$ cat src/rtl/pipe_stall_ctrl.sv
// pipe_stall_ctrl: central pipeline controller.
//   Arbitrates IF/ID/EX stall requests into a 6-bit stall vector, sequences
//   exception flushes (RUN -> FLUSH -> REFILL -> RUN) and flags stuck stalls.
// Optional feature: define STALL_PERF_EN to build the stall_cycles_o counter;
//   otherwise stall_cycles_o is tied to zero.
// Ports:
//   clk, rst (async, active-high)
//   stallreq_from_if/id/ex : stall requests, priority ex > id > if
//   excepttype_i, cp0_epc_i: exception type (0 = none, 0xe = eret) and EPC
//   stall_o                : bit0 PC .. bit5 WB, 1 = stop
//   flush_o, new_pc_o      : one-cycle flush pulse and redirect target
//   stall_timeout_o        : sticky stuck-stall flag
//   stall_cycles_o         : stall performance counter
module pipe_stall_ctrl #(
  parameter int unsigned MAX_STALL     = 64,
  parameter int unsigned REFILL_CYCLES = 1,
  parameter logic [31:0] EXC_VECTOR    = 32'h00000020
) (
  input  logic        clk,
  input  logic        rst,
  input  logic        stallreq_from_if,
  input  logic        stallreq_from_id,
  input  logic        stallreq_from_ex,
  input  logic [31:0] excepttype_i,
  input  logic [31:0] cp0_epc_i,
  output logic [5:0]  stall_o,
  output logic        flush_o,
  output logic [31:0] new_pc_o,
  output logic        stall_timeout_o,
  output logic [31:0] stall_cycles_o
);

  localparam logic [31:0] ExcEret    = 32'h0000000e;
  localparam logic [7:0]  MaxStall   = 8'(MAX_STALL);
  localparam logic [3:0]  RefillLoad = 4'(REFILL_CYCLES - 1);

  typedef enum logic [1:0] {StRun, StFlush, StRefill} state_e;

  state_e      state_q, state_d;
  logic        flush_q, flush_d;
  logic [31:0] new_pc_q, new_pc_d;
  logic [3:0]  refill_q, refill_d;
  logic [7:0]  wd_q, wd_d;
  logic        timeout_q, timeout_d;
  logic [5:0]  stall_req;
  logic        exc_take;

  // MEM and WB are never stalled so downstream bubbles drain.
  always_comb begin
    stall_req = 6'b000000;
    if (stallreq_from_ex) begin
      stall_req = 6'b001111;
    end else if (stallreq_from_id) begin
      stall_req = 6'b000111;
    end else if (stallreq_from_if) begin
      stall_req = 6'b000011;
    end
  end

  assign stall_o  = (state_q == StRun) ? stall_req : 6'b000000;
  assign exc_take = (state_q == StRun) && (excepttype_i != 32'h0);

  always_comb begin
    state_d   = state_q;
    flush_d   = 1'b0;
    new_pc_d  = new_pc_q;
    refill_d  = refill_q;
    wd_d      = wd_q;
    timeout_d = timeout_q;
    unique case (state_q)
      StRun: begin
        if (exc_take) begin
          // Exception wins over stalls; watchdog restarts on flush entry.
          state_d  = StFlush;
          flush_d  = 1'b1;
          new_pc_d = (excepttype_i == ExcEret) ? cp0_epc_i : EXC_VECTOR;
          wd_d     = 8'd0;
        end else if (stall_o != 6'b000000) begin
          if (wd_q < MaxStall) begin
            wd_d = wd_q + 8'd1;
          end
          if (wd_q == MaxStall - 8'd1) begin
            timeout_d = 1'b1;
          end
        end else begin
          wd_d = 8'd0;
        end
      end
      StFlush: begin
        state_d  = StRefill;
        refill_d = RefillLoad;
      end
      StRefill: begin
        if (refill_q == 4'd0) begin
          state_d = StRun;
        end else begin
          refill_d = refill_q - 4'd1;
        end
      end
      default: state_d = StRun;
    endcase
  end

  always_ff @(posedge clk or posedge rst) begin
    if (rst) begin
      state_q   <= StRun;
      flush_q   <= 1'b0;
      new_pc_q  <= 32'h0;
      refill_q  <= 4'd0;
      wd_q      <= 8'd0;
      timeout_q <= 1'b0;
    end else begin
      state_q   <= state_d;
      flush_q   <= flush_d;
      new_pc_q  <= new_pc_d;
      refill_q  <= refill_d;
      wd_q      <= wd_d;
      timeout_q <= timeout_d;
    end
  end

  assign flush_o         = flush_q;
  assign new_pc_o        = new_pc_q;
  assign stall_timeout_o = timeout_q;

`ifdef STALL_PERF_EN
  logic [31:0] perf_q;

  // Counts every stalled edge, including exception-accept cycles.
  always_ff @(posedge clk or posedge rst) begin
    if (rst) begin
      perf_q <= 32'h0;
    end else if (stall_o != 6'b000000) begin
      perf_q <= perf_q + 32'd1;
    end
  end

  assign stall_cycles_o = perf_q;
`else
  assign stall_cycles_o = 32'h0;
`endif

endmodule

$ cat config.mk
export PLATFORM = asap7
export DESIGN_NAME = pipe_stall_ctrl
export DESIGN_NICKNAME = d
export VERILOG_FILES = /design/src/rtl/pipe_stall_ctrl.sv
export SDC_FILE = /design/constraint.sdc
export NUM_CORES = 1
export LEC_CHECK = 0
export BUFFER_PORTS_ARGS = -buffer_cell BUFx4_ASAP7_75t_R
export CAP_MARGIN = 20
export CORE_MARGIN = 1.2
export CORE_UTILIZATION = 50
export CORNER = WC
export DETAILED_ROUTE_END_ITERATION = 7
export GPL_TIMING_DRIVEN = 0
export PLACE_DENSITY = 0.82
export SYNTH_ARGS = -nofsm -noshare
export SYNTH_HDL_FRONTEND = slang
export SYNTH_SLANG_ARGS = --single-unit
$ cat constraint.sdc
# times in ps, capacitances in fF
create_clock -name clk -period 820 [get_ports clk]
set_clock_uncertainty 5 [all_clocks]
set_input_delay 82 -clock clk [delete_from_list [all_inputs] [get_ports clk]]
set_output_delay 82 -clock clk [all_outputs]
set_load 2 [all_outputs]
==> summary.txt <==
============================================================================================
TritonCTS Sinks                                                                           48
Critical path peak fanout                                                                  8
Basic-gate share of the synthesized area counting and, or, nand and nor cells          13.0%
Design area                                                                        53.1 um^2
Unrepaired setup endpoints after global routing                                        false
Required time worst endpoint                                                          733 ps
Max Buffers Root-to-Sink                                                                   2
Largest net degree at the start of global routing                                         20
Placement Cell Area                                                                52.7 um^2
Post-synth cell types                                                                     30
NumNets Final                                                                            516
Final Routed Wirelength                                                               854 um
I/O Pins                                                                                 141
Fmax                                                                                2.09 GHz
Slew at the pin closest to its max-slew limit                                         110 ps
Worst Path Arrival                                                                    392 ps
Crit. Startpoint                                                                  state_q[1]
Top library cells by usage in the layout, fill and taps aside                   BUFx4_ASAP7_75t_R (106), INVx1_ASAP7_75t_R (51), DFFASRHQNx1_ASAP7_75t_R (48), TIEHIx1_ASAP7_75t_R (48), BUFx2_ASAP7_75t_R (47)
Worst max-slew margin expressed relative to the limit                                  65.7%
DP Wirelength                                                                         711 um
Mean Syn Cell Area                                                                0.143 um^2
Register area share after synthesis                                                    50.3%
Cell with the biggest individual delay on the critical path                     DFFASRHQNx1_ASAP7_75t_R
Overflow left after global routing                                                         0
Diode insertion count for antenna repair                                                   0
Worst-path clk slew                                                                    63 ps
Number of endpoints with negative hold slack in the final report                           0
Status                                                                             completed
Startpoint kind of the worst setup timing path                                          flop
First-pass GRT wire length                                                           1350 um
Utilization after layout                                                               77.8%
Area share of xor/xnor cells in the synthesized design                                    0%
Cells along the critical path                                                   AND2x2, AND2x2, BUFx2, BUFx4
Core Box Area                                                                      68.2 um^2
Most numerous cell on the critical path                                         AND2x2_ASAP7_75t_R
Most common cell after layout, fill and taps aside                              BUFx4_ASAP7_75t_R
Routability Congestion                                                                 0.562
Root buffer selected by CTS                                                     BUFx2_ASAP7_75t_R
# Max-Cap Violations                                                                       0
Number of gates given a new drive strength after cts                                       0
Vias per Instance                                                                       5.79
Mapped Cells                                                                             252
Total design power                                                                 0.0661 mW
Floorplan die height                                                                 10.9 um
Area of the die                                                                     119 um^2
Worst-skew pair later-pin latency                                                      80 ps
Starting density of the core                                                           53.0%
Placement row count                                                                       30
Area added between synthesis and finish                                                46.9%
DRC violation count after routing                                                          0
Sum of negative setup slack                                                             0 ps
Routed length per instance                                                           1.69 um
Static leakage                                                                        732 nW
Total number of vias                                                                    2928
Crit share post-route                                                                  58.5%
Main combinational cell family by area after synthesis                          compound AO/OA/AOI/OAI gates
Finish-stage setup viols                                                                   0
Area of the mapped netlist                                                         36.2 um^2
Pre-antenna DRT Iters                                                                      2
Worst min path class                                                                in2async
Number of cells traversed by the worst register-to-register path                           4
Worst vdd rail ir drop                                                                632 uV
Post-synthesis adder-cell area fraction                                                   0%
H-tree level count                                                                         2
# port buffers                                                                           106
Number of violations reported at the end of detailed-routing iteration 0                  66
Compound-cell area share of the yosys netlist                                          20.3%
Kind of critical path                                                                reg2out
Crit path capture type                                                          primary output
Total power density per cell area                                               1240 mW/mm^2
Final min period                                                                      479 ps
Final antenna-violating net count                                                          0
Horizontal die dimension                                                             10.9 um
Yosys synthesis warning count                                                              1
Worst r2r src                                                                     state_q[1]
Crit-path max cell delay                                                              142 ps
Number of slew-limit violations in the final report                                        0
CTS tree                                                                                done
Num CTS Buffers                                                                            5
Post-synthesis sequential element count                                                   48
Number of global-route vias before repair                                               2766
Layout filler cell count                                                                 374
Layout cell share with drive strength beyond 1                                         47.1%
Total Routing Usage GR                                                                 8.53%
# Post-CTS Setup Buffers                                                                   0
Hold buffers post-CTS                                                                      0
============================================================================================
path summary, 6_finish.rpt:
kind / endpoint / slack, ps
max: stall_o[1] / 341
min: new_pc_o[24] / 18
max reg2reg: new_pc_o[7] / 399
min reg2reg: new_pc_o[5] / 80
max in group asynchronous: refill_q[3] / 681
min in group clk: new_pc_o[31] / 23
critical path, delay by kind of cell, from the launching register on:
family                 cells  cell delay (ps)
buffers and inverters      2               70
and+or+nand+nor            2               99
DFF                        1              142
final cells by class:
type / count / area [um^2] / share of cell area [%]
Clock buffer: 5 / 0.365 / 0.686
Sequential cell: 48 / 18.2 / 34.3
Multi-Input combinational cell: 104 / 12.0 / 22.7
Timing Repair Buffer: 108 / 11.3 / 21.2
Inverter: 52 / 2.29 / 4.31
Tap cell: 60 / 1.75 / 3.29
Clock inverter: 1 / 0.0729 / 0.137
Tie cell: 82 / 3.59 / 6.75
Buffer: 46 / 3.56 / 6.70
where the power goes:
group | internal [mW] | leakage, nW | switching (mW)
logic | 0.00835 | 638 | 0.00623
clock network | 0.00537 | 5.78 | 0.0157
registers | 0.0296 | 88.4 | 0.0000269
logic make-up (layout without fill, tap and decap cells):
| group | after synthesis | count (layout) |
|---|---|---|
| AO/OA/AOI/OAI | 58 | 58 |
| buffers and inverters | 98 | 212 |
| flip-flops | 48 | 48 |
| other | 2 | 82 |
| AND/OR/NAND/NOR | 46 | 46 |
routing by layer:
| layer | up-vias | global-route usage [%] | routed length (um) |
|---|---|---|---|
| M7 | - | 0 | 0 |
| M6 | 0 | 0 | 0 |
| M3 | 256 | 15.2 | 373 |
| M1 | 1105 | - | - |
| M5 | 0 | 3.78 | 62 |
| M4 | 72 | 3.92 | 104 |
| M2 | 1495 | 19.3 | 313 |
sequential cells by signal, indices dropped and copies added, names as in the netlist:
register	cells
state_q	2
new_pc_o	32
refill_q	4
stall_timeout_o	1
flush_o	1
wd_q	8
stage by stage:
step / std cells / hold slack (ps) / setup slack, ps
floorplan: 332 / 75.3 / 370
global placement: 498 / 78.1 / 304
detailed placement: 500 / 81.9 / 299
CTS: 506 / 18.2 / 338
global route: 506 / 14.1 / 326
finish: 506 / 18.0 / 341
synth_stat cells:
master	n	area [um^2]
AND2x2_ASAP7_75t_R	6	0.525
OA211x2_ASAP7_75t_R	4	0.467
AND5x2_ASAP7_75t_R	1	0.292
AO22x1_ASAP7_75t_R	3	0.394
AO22x2_ASAP7_75t_R	29	4.23
OR4x1_ASAP7_75t_R	6	0.612
AND4x1_ASAP7_75t_R	1	0.102
BUFx4f_ASAP7_75t_R	1	0.117
BUFx2_ASAP7_75t_R	42	3.06
NAND2x1_ASAP7_75t_R	5	0.437
AO32x1_ASAP7_75t_R	3	0.350
OR5x1_ASAP7_75t_R	2	0.233
OAI21x1_ASAP7_75t_R	1	0.117
AOI22x1_ASAP7_75t_R	1	0.146
AND3x1_ASAP7_75t_R	8	0.700
OA21x2_ASAP7_75t_R	5	0.510
NOR2x1_ASAP7_75t_R	4	0.350
TIEHIx1_ASAP7_75t_R	1	0.0437
AO21x1_ASAP7_75t_R	11	0.962
DFFASRHQNx1_ASAP7_75t_R	48	18.2
BUFx3_ASAP7_75t_R	1	0.0875
BUFx6f_ASAP7_75t_R	2	0.292
INVx1_ASAP7_75t_R	52	2.27
OR3x1_ASAP7_75t_R	7	0.612
AND5x1_ASAP7_75t_R	1	0.117
OR2x2_ASAP7_75t_R	3	0.262
TIELOx1_ASAP7_75t_R	1	0.0437
NOR3x1_ASAP7_75t_R	1	0.160
AOI211x1_ASAP7_75t_R	1	0.175
NOR3x2_ASAP7_75t_R	1	0.292
(Power assumes the default switching activity.)
